<file path="src/rtl/bcd_stopwatch.sv">
// SS.hh stopwatch in BCD: debounced start/stop and clear buttons, counted off
// the display's ce1ms strobe, feeding the 4-digit display as {S1,S0,H1,H0}.
module bcd_stopwatch #(
   parameter int DEB_MS = 20,
   parameter int TICKS  = 10,
   parameter int SAT    = 0
) (
   input  logic        clk,
   input  logic        rst_n,
   input  logic        ce1ms,
   input  logic        btn_start,
   input  logic        btn_clr,
   output logic [15:0] dat,
   output logic [1:0]  ptr,
   output logic        running,
   output logic        ovf
);

   localparam int DW = $clog2(DEB_MS + 1);
   localparam int PW = (TICKS > 1) ? $clog2(TICKS) : 1;
   localparam logic [DW-1:0] DEB_LAST = DW'(DEB_MS - 1);
   localparam logic [PW-1:0] PRE_LAST = PW'(TICKS - 1);

   typedef enum logic [1:0] {IDLE, RUN, HOLD} state_t;

   // Button vectors: bit 0 = start, bit 1 = clear.
   logic [1:0]    sync1_q, sync1_d;
   logic [1:0]    sync2_q, sync2_d;
   logic [1:0]    acc_q, acc_d;
   logic [1:0]    press_q, press_d;
   logic [DW-1:0] cnt_q [2];
   logic [DW-1:0] cnt_d [2];

   state_t        state_q, state_d;
   logic [PW-1:0] pre_q, pre_d;
   logic [15:0]   dat_q, dat_d;
   logic          running_q, running_d;
   logic          ovf_q, ovf_d;
   logic [1:0]    ptr_q;
   logic [16:0]   inc;

   // Returns {carry out of the top decade, incremented BCD word}.
   function automatic logic [16:0] bcd_inc(input logic [15:0] v);
      logic [15:0] r;
      logic        c;
      r = v;
      c = 1'b1;
      for (int i = 0; i < 4; i++) begin
         if (c) begin
            if (v[4*i +: 4] == 4'd9) begin
               r[4*i +: 4] = 4'd0;
            end else begin
               r[4*i +: 4] = v[4*i +: 4] + 4'd1;
               c = 1'b0;
            end
         end
      end
      return {c, r};
   endfunction

   assign inc = bcd_inc(dat_q);

   always_comb begin
      sync1_d = {btn_clr, btn_start};
      sync2_d = sync1_q;
      acc_d   = acc_q;
      press_d = '0;
      cnt_d   = cnt_q;
      if (ce1ms) begin
         for (int i = 0; i < 2; i++) begin
            if (sync2_q[i] != acc_q[i]) begin
               if (cnt_q[i] == DEB_LAST) begin
                  acc_d[i]   = sync2_q[i];
                  press_d[i] = sync2_q[i];
                  cnt_d[i]   = '0;
               end else begin
                  cnt_d[i] = cnt_q[i] + DW'(1);
               end
            end else begin
               cnt_d[i] = '0;
            end
         end
      end
   end

   always_comb begin
      state_d = state_q;
      pre_d   = pre_q;
      dat_d   = dat_q;
      ovf_d   = ovf_q;
      case (state_q)
         IDLE: if (press_q[0] && !press_q[1]) state_d = RUN;
         RUN:  if (press_q[0]) state_d = HOLD;
         HOLD: begin
            if (press_q[1]) begin
               state_d = IDLE;
            end else if (press_q[0] && !(SAT != 0 && dat_q == 16'h9999)) begin
               state_d = RUN;
            end
         end
         default: state_d = IDLE;
      endcase
      if (state_q == RUN && ce1ms) begin
         if (pre_q == PRE_LAST) begin
            pre_d = '0;
            if (inc[16]) begin
               ovf_d = 1'b1;
               if (SAT != 0) begin
                  dat_d   = 16'h9999;
                  state_d = HOLD;
               end else begin
                  dat_d = inc[15:0];
               end
            end else begin
               dat_d = inc[15:0];
            end
         end else begin
            pre_d = pre_q + PW'(1);
         end
      end
      // Any entry into IDLE (or staying there) forces a clean count.
      if (state_d == IDLE) begin
         dat_d = '0;
         pre_d = '0;
         ovf_d = 1'b0;
      end
      running_d = (state_d == RUN);
   end

   always_ff @(posedge clk or negedge rst_n) begin
      if (!rst_n) begin
         sync1_q   <= '0;
         sync2_q   <= '0;
         acc_q     <= '0;
         press_q   <= '0;
         cnt_q[0]  <= '0;
         cnt_q[1]  <= '0;
         state_q   <= IDLE;
         pre_q     <= '0;
         dat_q     <= '0;
         running_q <= 1'b0;
         ovf_q     <= 1'b0;
         ptr_q     <= 2'd2;
      end else begin
         sync1_q   <= sync1_d;
         sync2_q   <= sync2_d;
         acc_q     <= acc_d;
         press_q   <= press_d;
         cnt_q     <= cnt_d;
         state_q   <= state_d;
         pre_q     <= pre_d;
         dat_q     <= dat_d;
         running_q <= running_d;
         ovf_q     <= ovf_d;
         ptr_q     <= 2'd2;
      end
   end

   assign dat     = dat_q;
   assign ptr     = ptr_q;
   assign running = running_q;
   assign ovf     = ovf_q;

endmodule

</file>
<file path="config.mk">
export PLATFORM = asap7
export DESIGN_NAME = bcd_stopwatch
export DESIGN_NICKNAME = d
export VERILOG_FILES = /design/src/rtl/bcd_stopwatch.sv
export SDC_FILE = /design/constraint.sdc
export NUM_CORES = 1
export LEC_CHECK = 0
export ABC_AREA = 1
export ABC_CLOCK_PERIOD_IN_PS = 320
export BUFFER_PORTS_ARGS = -buffer_cell BUFx4_ASAP7_75t_R
export CORE_AREA = 1 1 8.5 10.1
export CORNER = TC
export CTS_BUF_LIST = BUFx4_ASAP7_75t_R BUFx8_ASAP7_75t_R
export DETAILED_ROUTE_END_ITERATION = 7
export DIE_AREA = 0 0 9.5 11.1
export PLACE_DENSITY_LB_ADDON = 0.1
export SYNTH_ARGS = -nofsm -noshare
export SYNTH_HDL_FRONTEND = slang
export SYNTH_SLANG_ARGS = --single-unit
</file>
<file path="constraint.sdc">
# times in ps, capacitances in fF
create_clock -name clk -period 320 [get_ports clk]
set_input_delay 80 -clock clk [delete_from_list [all_inputs] [get_ports clk]]
set_output_delay 80 -clock clk [all_outputs]
set_load 1 [all_outputs]
</file>
==> results.sh, run 1 <==
export IMPL_crit_type="flop to flop"
export IMPL_worst_slew_pin_slew_ps=95.0
export IMPL_fin_crit_sh_pct=92.0
export IMPL_final_setup_worst_slack_ps=25.6
export IMPL_synth_ff_type="DFFASRHQNx1"
export IMPL_core_area_sq_um=66.4
export IMPL_globalRouteTotalUtil_pct=7.17
export IMPL_postCtsSetupRepairBufs=0
export IMPL_yosys_area_top_type="DFFASRHQNx1"
export IMPL_cts_buffer_depth=2
export IMPL_static_leakage_power_nw=30.0
export IMPL_cts_root_buf="BUFx4"
export IMPL_p_per_area_nw_per_um2=7710
export IMPL_grt_overflow=0
export IMPL_vdd_drop_max_v=0.00185
export IMPL_insertedDiodeCount=0
export IMPL_ys_top_cells_by_area="DFFASRHQNx1 (42%), OAI21x1 (12%), NAND2x1 (6.9%)"
export IMPL_num_vias=2292
export IMPL_wl_m3_um=302
export IMPL_finalSetupViolations=0
export IMPL_holdCritPathClass="input pin to flop"
export IMPL_tns_ps=0
export IMPL_gp_congestion=0.533
export IMPL_grt_max_degree=42
export IMPL_slew_violations=0
export IMPL_nFillCells=389
export IMPL_cap_viol_max_count=0
export IMPL_worstPathRequired_ps=370
export IMPL_hold_buffers=0
export IMPL_routedWlPerCell_um=1.40
export IMPL_routed_wl_um=557
export IMPL_multi_input_area_sq_um=18.2
export IMPL_fin_skew_ps=3.83
export IMPL_synth_most_common_cell="DFFASRHQNx1"
export IMPL_dieWidth_um=9.50
export IMPL_hold_viol=0
export IMPL_ys_types=29
export IMPL_num_rows=33
export IMPL_grt_pass1_wl_um=976
export IMPL_nets=335
export IMPL_synthArstFlopShare_pct=100
export IMPL_synth_top_cells_by_count="DFFASRHQNx1 (41), OAI21x1 (39), INVx1 (35)"
export IMPL_cp_start_kind="flop"
export IMPL_io_pins=25
export IMPL_detail_route_antenna_nets=0
export IMPL_cts_sinks=41
export IMPL_drtIter0Drc=42
export IMPL_numCtsBuffers=5
export IMPL_postSynthRegisterBits=41
export IMPL_final_seq_area_sq_um=15.5
export IMPL_dr_wl_m4_um=38
export IMPL_die_h_um=11.1
export IMPL_period_minus_slack_ps=294
export IMPL_vias_per_cell=5.77
export IMPL_yosysWarnings=1
export IMPL_port_buffers=22
export IMPL_htreeDepth=2
export IMPL_path_max_fanout=6
export IMPL_m2_length_um=200
export IMPL_dr_pass1_iters=3
export IMPL_ys_seq_area_share_pct=42.4
export IMPL_syn_mean_instance_area_sq_um=0.140
export IMPL_dp_hpwl_um=442
export IMPL_cts_clk_slew_worst_paths_ps=24
export IMPL_maxSlewHeadroom_pct=70.3
export IMPL_synth_top_cell_area_share_pct=42.4
export IMPL_tritoncts="built"
export IMPL_total_power_w=0.000332
export IMPL_syn_inst=262
export IMPL_utilization_pct=64.8
export IMPL_crit_path_end_kind="flop"
export IMPL_drive_above_1_share_pct=21.1
export IMPL_rsz0062_at_grt="false"
export IMPL_dieArea_sq_um=105
export IMPL_cp_arrival_ps=344
export IMPL_fmax_ghz=3.40
export IMPL_cts_resized=0
export IMPL_syn_to_final_growth_pct=17.5
export IMPL_clk_latency_ps=56
export IMPL_initial_utilization_pct=55.2
export IMPL_drc=0
export IMPL_dp_slack_ps=25.9
export IMPL_status="finished, final reports clean"
export IMPL_hold_ws_ps=28.9
export IMPL_grt_pass1_vias=2184
export IMPL_netlist_area_sq_um=36.6
[flip-flops by register name, summed over array words and instances, names as in the netlist]
| name | count |
|---|---|
| dat | 16 |
| cnt_q | 10 |
| pre_q | 4 |
| acc_q | 2 |
| press_q | 2 |
| state_q | 2 |
| sync1_q | 2 |
| sync2_q | 2 |
| ovf | 1 |
[stage by stage]
stage                     cell area [sq um]  instances
after global routing                   43.0        397
final                                  43.0        397
after global placement                 42.3        389
after CTS                              43.0        397
after detailed placement               42.3        389
after floorplan                        38.4        303
[area by class of cell]
class                   count  area share [%]
well taps                  66            4.47
repair buffers             27            6.37
inverters                  42            4.57
tie cells                  43            4.37
clock buffers               6            1.42
multi-input cells         170            42.4
clock inverters             2           0.271
flip-flops and latches     41            36.1
[worst max-delay path, cell delays in order (launching register included)]
cell	delay, ps
DFFASRHQNx1	82
INVx1	29
NOR2x1	16
NAND2x1	21
NAND2x2	12
NOR2x1	34
NOR2x1	49
OAI21x1	28
OAI21x1	15
[worst paths after layout]
check,from,cells after the start,slack [ps],to
worst max-delay path,press_q[0],8,26,dat[5]
worst min-delay path,btn_clr,1,29,sync1_q[1]
worst max register to register,press_q[0],8,26,dat[5]
min in group asynchronous,rst_n,1,38,dat[3]
worst min register to register,sync1_q[0],1,47,sync2_q[0]
max in group asynchronous,rst_n,1,255,pre_q[1]
[cells by family after synthesis]
family                    synth area share, %
buffers and inverters                    7.52
xor gates and xnor gates                 5.25
other                                   0.239
DFF                                      42.4
AOI/OAI and AO/OA                        17.8
and+or+nand+nor                          26.8
[cell usage in the layout, fill, tap and decap left out]
cell type    netlist  routed
AND2x2             6       6
AND3x1             8       8
AND3x4             1       1
AO21x1            10      10
AO22x1             1       1
AOI21x1            6       6
AOI22x1            1       1
BUFx3              1       4
BUFx4              0      28
BUFx6f             3       1
DFFASRHQNx1       41      41
INVx1             35      35
INVx2              5       7
INVx3              2       2
NAND2x1           29      29
NAND2x2            5       5
NAND3x1            2       2
NOR2x1            28      28
NOR2x2             3       3
NOR3x1             4       4
OA21x2             1       1
OAI21x1           39      39
OR3x1             11      11
OR4x1              3       3
TIEHIx1            1      42
TIELOx1            1       1
XNOR2x2            2       2
XOR2x2            10      10
[where the power goes]
group          switching [W]  internal, W   total, W
clock              0.0000476    0.0000354  0.0000830
combinational      0.0000587    0.0000508   0.000110
sequential         0.0000163     0.000123   0.000139
[layer usage]
| metal | track usage [%] | vias up | part of all wire [%] |
|---|---|---|---|
| M7 | 0 | - | 0 |
| M6 | 0 | 0 | 0 |
| M5 | 2.24 | 0 | 2.9 |
| M4 | 2.18 | 19 | 6.8 |
| M3 | 15.7 | 86 | 54 |
| M2 | 14.7 | 1268 | 36 |
| M1 | - | 919 | - |
Power figures use the tool's default switching activity.
==> run 2: changes to the inputs <==
--- a/config.mk
+++ b/config.mk
@@ -9,9 +9,11 @@
 export ABC_CLOCK_PERIOD_IN_PS = 320
 export BUFFER_PORTS_ARGS = -buffer_cell BUFx4_ASAP7_75t_R
-export CORE_AREA = 1 1 8.5 10.1
+export CELL_PAD_IN_SITES_DETAIL_PLACEMENT = 0
+export CELL_PAD_IN_SITES_GLOBAL_PLACEMENT = 1
+export CORE_AREA = 1 1 9 10.7
 export CORNER = TC
 export CTS_BUF_LIST = BUFx4_ASAP7_75t_R BUFx8_ASAP7_75t_R
 export DETAILED_ROUTE_END_ITERATION = 7
-export DIE_AREA = 0 0 9.5 11.1
+export DIE_AREA = 0 0 10 11.7
 export PLACE_DENSITY_LB_ADDON = 0.1
 export SYNTH_ARGS = -nofsm -noshare
==> constraint.sdc (replaced) <==
# times in ps, capacitances in fF
create_clock -name clk -period 320 [get_ports clk]
set_input_delay 16 -clock clk [delete_from_list [all_inputs] [get_ports clk]]
set_output_delay 16 -clock clk [all_outputs]
set_load 1 [all_outputs]
==> results.sh, run 2 (same netlist as run 1, synthesis figures left out) <==
export IMPL_status="finished, final reports clean"
export IMPL_port_buffers=22
export IMPL_worst_slew_pin_slew_ps=183
export IMPL_grt_max_degree=42
export IMPL_path_max_fanout=10
export IMPL_cp_arrival_ps=329
export IMPL_clk_latency_ps=57
export IMPL_worstPathRequired_ps=357
export IMPL_cts_clk_slew_worst_paths_ps=25
export IMPL_syn_to_final_growth_pct=18.9
export IMPL_die_h_um=11.7
export IMPL_hold_viol=0
export IMPL_gp_congestion=0.531
export IMPL_largest_register_ffs=16
export IMPL_io_pins=25
export IMPL_dieArea_sq_um=117
export IMPL_tns_ps=0
export IMPL_grt_overflow=0
export IMPL_dp_hpwl_um=430
export IMPL_drtIter0Drc=34
export IMPL_postCtsSetupRepairBufs=0
export IMPL_htreeDepth=2
export IMPL_rsz0062_at_grt="false"
export IMPL_routedWlPerCell_um=1.42
export IMPL_grt_pass1_vias=2292
export IMPL_vdd_drop_max_v=0.00196
export IMPL_finalNonFillerCells=407
export IMPL_final_cell_mix="TIEHIx1 (42), DFFASRHQNx1 (41), OAI21x1 (39)"
export IMPL_nFillCells=439
export IMPL_insertedDiodeCount=0
export IMPL_p_per_area_nw_per_um2=7560
export IMPL_fin_skew_ps=4.09
export IMPL_numCtsBuffers=5
export IMPL_cts_buffer_depth=2
export IMPL_dieWidth_um=10
export IMPL_cap_viol_max_count=0
export IMPL_fmax_ghz=3.43
export IMPL_globalRouteTotalUtil_pct=6.59
export IMPL_fin_crit_sh_pct=91.2
export IMPL_cp_start_kind="flop"
export IMPL_cts_resized=0
export IMPL_static_leakage_power_nw=30.4
export IMPL_design_area_sq_um=43.6
export IMPL_drive_above_1_share_pct=22.6
export IMPL_period_minus_slack_ps=292
export IMPL_nets=342
export IMPL_crit_path_end_kind="flop"
export IMPL_initial_utilization_pct=48.8
export IMPL_vias_per_cell=5.75
export IMPL_routed_wl_um=579
export IMPL_detail_route_antenna_nets=0
export IMPL_maxSlewHeadroom_pct=42.8
export IMPL_num_vias=2341
export IMPL_core_area_sq_um=75.0
export IMPL_holdCritPathClass="input pin to flop"
export IMPL_final_common_cell="TIEHIx1"
export IMPL_cts_root_buf="BUFx4"
export IMPL_drc=0
export IMPL_cts_sinks=41
export IMPL_num_rows=35
export IMPL_dr_pass1_iters=3
export IMPL_finalSetupViolations=0
export IMPL_hold_buffers=8
export IMPL_dpl_cell_area_sq_um=42.3
export IMPL_grt_pass1_wl_um=1010
export IMPL_dp_cells=392
export IMPL_crit_type="flop to flop"
export IMPL_slew_violations=0
export IMPL_tritoncts="built"
## run 2: cell count changes in the layout (fill, tap and decap cells not counted)
cell / change
BUFx2: +8
BUFx3: -1
BUFx4: -1
INVx2: -1
INVx3: +1
## run 2: worst max-delay path: stages (launching register included)
cell         delay (ps)
DFFASRHQNx1          88
NAND2x2              31
NOR2x1               22
NOR2x2               22
NAND2x2              13
BUFx3                31
NAND2x1              19
NAND2x1              24
OAI21x1              21
## run 2: routing by layer
layer,routed length (um),share of wire [%],GRT usage (%),up-vias
M7,0,0,0,-
M5,15,2.6,1.80,0
M2,211,36,13.6,1318
M4,37,6.4,2.03,18
M3,315,54,14.5,73
M6,0,0,0,0
M1,-,-,-,932
## run 2: path summary, 6_finish.rpt
path / depth (start not counted) / end / slack (ps) / startpoint
max: 8 / dat[6] / 28 / state_q[0]
min: 3 / cnt_q[0] / 4 / ce1ms
max reg2reg: 8 / dat[6] / 28 / state_q[0]
min reg2reg: 1 / sync2_q[0] / 46 / sync1_q[0]
max in group asynchronous: 3 / ovf / 253 / rst_n
min in group asynchronous: 3 / cnt_q[4] / 25 / rst_n
## run 2: final cells by class
| class | instances | area [sq um] | area share, % |
|---|---|---|---|
| inverters | 42 | 1.97 | 4.52 |
| flip-flops and latches | 41 | 15.5 | 35.7 |
| multi-input cells | 170 | 18.2 | 41.9 |
| clock buffers | 5 | 0.510 | 1.17 |
| well taps | 70 | 2.04 | 4.69 |
| repair buffers | 34 | 3.24 | 7.43 |
| clock inverters | 2 | 0.131 | 0.301 |
| tie cells | 43 | 1.88 | 4.32 |
## run 2: stage by stage
stage          util, %  hold slack (ps)  power, W  setup slack, ps
6_report          58.1             3.84  0.000329             28.1
5_1_grt           58.1             2.77  0.000344             18.3
4_1_cts           58.1             4.19  0.000332             27.8
3_5_place_dp      56.4             28.5  0.000251             27.9
3_3_place_gp      56.4             28.5  0.000251             31.6
2_1_floorplan        -            -5.16  0.000228             36.6
## run 2: report_power, final
part / leakage (nW) / switching (W) / internal [W]
clock: 0.725 / 0.0000493 / 0.0000305
sequential: 6.29 / 0.0000156 / 0.000123
combinational: 23.4 / 0.0000589 / 0.0000517
==> run 3: changes to the inputs <==
Settings changed: ABC_AREA 1 to not set, CORE_AREA 1 1 9 10.7 to 1 1 8.7 10.4, CTS_CLUSTER_SIZE set to 40, DIE_AREA 0 0 10 11.7 to 0 0 9.7 11.4.
==> results.sh, run 3 <==
export IMPL_ys_types=28
export IMPL_hold_depth=3
export IMPL_crit_type="flop to flop"
export IMPL_hold_viol=0
export IMPL_dr_pass1_iters=3
export IMPL_vdd_drop_max_v=0.00287
export IMPL_cts_root_buf="BUFx4"
export IMPL_cap_viol_max_count=0
export IMPL_synth_top_cells_by_count="DFFASRHQNx1 (41), INVx1 (37), OR3x1 (21)"
export IMPL_postSynthRegisterBits=41
export IMPL_globalRouteTotalUtil_pct=6.52
export IMPL_crit_path_end_kind="flop"
export IMPL_grt_pass1_vias=2199
export IMPL_synth_ff_type="DFFASRHQNx1"
export IMPL_holdCritPathClass="input pin to flop"
export IMPL_slew_violations=0
export IMPL_nets=320
export IMPL_dpl_cell_area_sq_um=38.9
export IMPL_fin_skew_ps=3.69
export IMPL_core_area_sq_um=70.4
export IMPL_numCtsBuffers=5
export IMPL_vias_per_cell=6.20
export IMPL_m2_length_um=216
export IMPL_ys_top_cells_by_area="DFFASRHQNx1 (47%), OR3x1 (5.5%), INVx1 (4.9%)"
export IMPL_grt_max_degree=42
export IMPL_yosysWarnings=1
export IMPL_finalSetupViolations=0
export IMPL_rr_worst_depth=5
export IMPL_cp_start_kind="flop"
export IMPL_total_power_w=0.000308
export IMPL_initial_utilization_pct=47.2
export IMPL_syn_inst=240
export IMPL_htreeDepth=2
export IMPL_largest_register_ffs=16
export IMPL_port_buffers=22
export IMPL_rsz0062_at_grt="false"
export IMPL_dieWidth_um=9.70
export IMPL_rr_endpoint="ovf"
export IMPL_whs_endpoint="cnt_q[3]"
export IMPL_static_leakage_power_nw=30.1
export IMPL_insertedDiodeCount=0
export IMPL_tns_ps=0
export IMPL_tritoncts="built"
export IMPL_reg2reg_slack_ps=33
export IMPL_hp_start="ce1ms"
export IMPL_p_per_area_nw_per_um2=7630
export IMPL_final_cell_mix="TIEHIx1 (42), DFFASRHQNx1 (41), INVx1 (37)"
export IMPL_cts_buffer_depth=2
export IMPL_dieArea_sq_um=111
export IMPL_yosys_area_top_type="DFFASRHQNx1"
export IMPL_ys_seq_area_share_pct=46.8
export IMPL_wl_m3_um=325
export IMPL_worstPathRequired_ps=359
export IMPL_routedWlPerCell_um=1.54
export IMPL_path_max_fanout=8
export IMPL_maxSlewHeadroom_pct=44.6
export IMPL_gp_congestion=0.539
export IMPL_num_rows=34
export IMPL_fin_crit_sh_pct=89.8
export IMPL_clk_latency_ps=56
export IMPL_synth_most_common_cell="DFFASRHQNx1"
export IMPL_detail_route_antenna_nets=0
export IMPL_status="finished, final reports clean"
export IMPL_worstReg2RegStart="pre_q[0]"
export IMPL_die_h_um=11.4
export IMPL_synth_top_cell_area_share_pct=46.8
export IMPL_utilization_pct=57.3
export IMPL_dp_hpwl_um=437
export IMPL_dr_wl_m4_um=35
export IMPL_syn_mean_instance_area_sq_um=0.138
export IMPL_synthArstFlopShare_pct=100
export IMPL_syn_to_final_growth_pct=21.5
export IMPL_period_minus_slack_ps=287
export IMPL_worst_slew_pin_slew_ps=177
export IMPL_drc=0
export IMPL_cts_clk_slew_worst_paths_ps=25
export IMPL_design_area_sq_um=40.4
export IMPL_io_pins=25
export IMPL_drtIter0Drc=56
export IMPL_routed_wl_um=590
export IMPL_postCtsSetupRepairBufs=0
export IMPL_grt_overflow=0
export IMPL_nFillCells=411
export IMPL_drive_above_1_share_pct=25.9
export IMPL_hold_ws_ps=4.06
export IMPL_cp_arrival_ps=326
export IMPL_final_common_cell="TIEHIx1"
export IMPL_num_vias=2381
export IMPL_cts_sinks=41
export IMPL_grt_pass1_wl_um=970
export IMPL_fmax_ghz=3.48
export IMPL_netlist_area_sq_um=33.2
==> run 3: cell count changes after synthesis, sizes merged, moves of 8 or more <==
cell / before / now
AND3: 9 / 17
NAND2: 34 / 18
NOR2: 31 / 5
OA21: 1 / 11
OAI21: 39 / 4
OR3: 11 / 21
XOR2: 10 / 0
==> run 3: metal layers <==
metal  GRT usage [%]  share of wire, %
M7                 0                 0
M6                 0                 0
M5              1.52               2.2
M4              1.86               5.9
M3              14.9                55
M2              13.2                37
==> run 3: per-stage QoR <==
step                      cells  setup slack (ps)
final                       384              32.7
after detailed placement    368              31.3
after CTS                   384              33.8
after floorplan             281              42.0
after global routing        384              27.2
after global placement      368              34.1
==> run 3: logic make-up after synthesis <==
group | count (synthesis) | synth area share, %
AND/OR/NAND/NOR | 102 | 29.0
AO/OA/AOI/OAI | 43 | 13.2
buffers and inverters | 44 | 6.85
XOR/XNOR | 8 | 3.91
other | 2 | 0.263
flip-flops | 41 | 46.8
==> run 3: final cells by class <==
type | count | area [sq um] | share of cell area [%]
Multi-Input combinational cell | 153 | 15.3 | 38.0
Tap cell | 68 | 1.98 | 4.91
Timing Repair Buffer | 33 | 3.09 | 7.66
Tie cell | 43 | 1.88 | 4.66
Sequential cell | 41 | 15.5 | 38.5
Clock buffer | 6 | 0.685 | 1.70
Clock inverter | 2 | 0.160 | 0.397
Inverter | 38 | 1.69 | 4.19
==> run 3: worst max-delay path by stage <==
| stage | slack (ps) | start | cells past startpoint | endpoint |
|---|---|---|---|---|
| after floorplan | 42 | pre_q[0] | 5 | ovf |
| after global placement | 34 | pre_q[0] | 5 | ovf |
| after detailed placement | 31 | pre_q[0] | 5 | ovf |
| after CTS | 34 | pre_q[0] | 5 | ovf |
| after global routing | 27 | pre_q[0] | 5 | ovf |
| final | 33 | pre_q[0] | 5 | ovf |
==> run 3: power breakdown <==
group           total, W  switching [W]  internal [W]
clock          0.0000936      0.0000520     0.0000416
combinational  0.0000799      0.0000407     0.0000392
sequential      0.000134      0.0000155      0.000119
total           0.000308       0.000108      0.000199
==> run 3: repair_timing <==
item / in CTS / in global routing
gates resized for setup: 0 / 0
hold buffers: 8 / 0
hold endpoints to repair: 43 / 0
==> run 3: worst max-delay path, stage by stage, from the launching register on <==
cell and delay, ps:
DFFASRHQNx1 74, OR2x2 32, OR5x2 69, OR3x1 42, OR4x1 42, OAI21x1 10
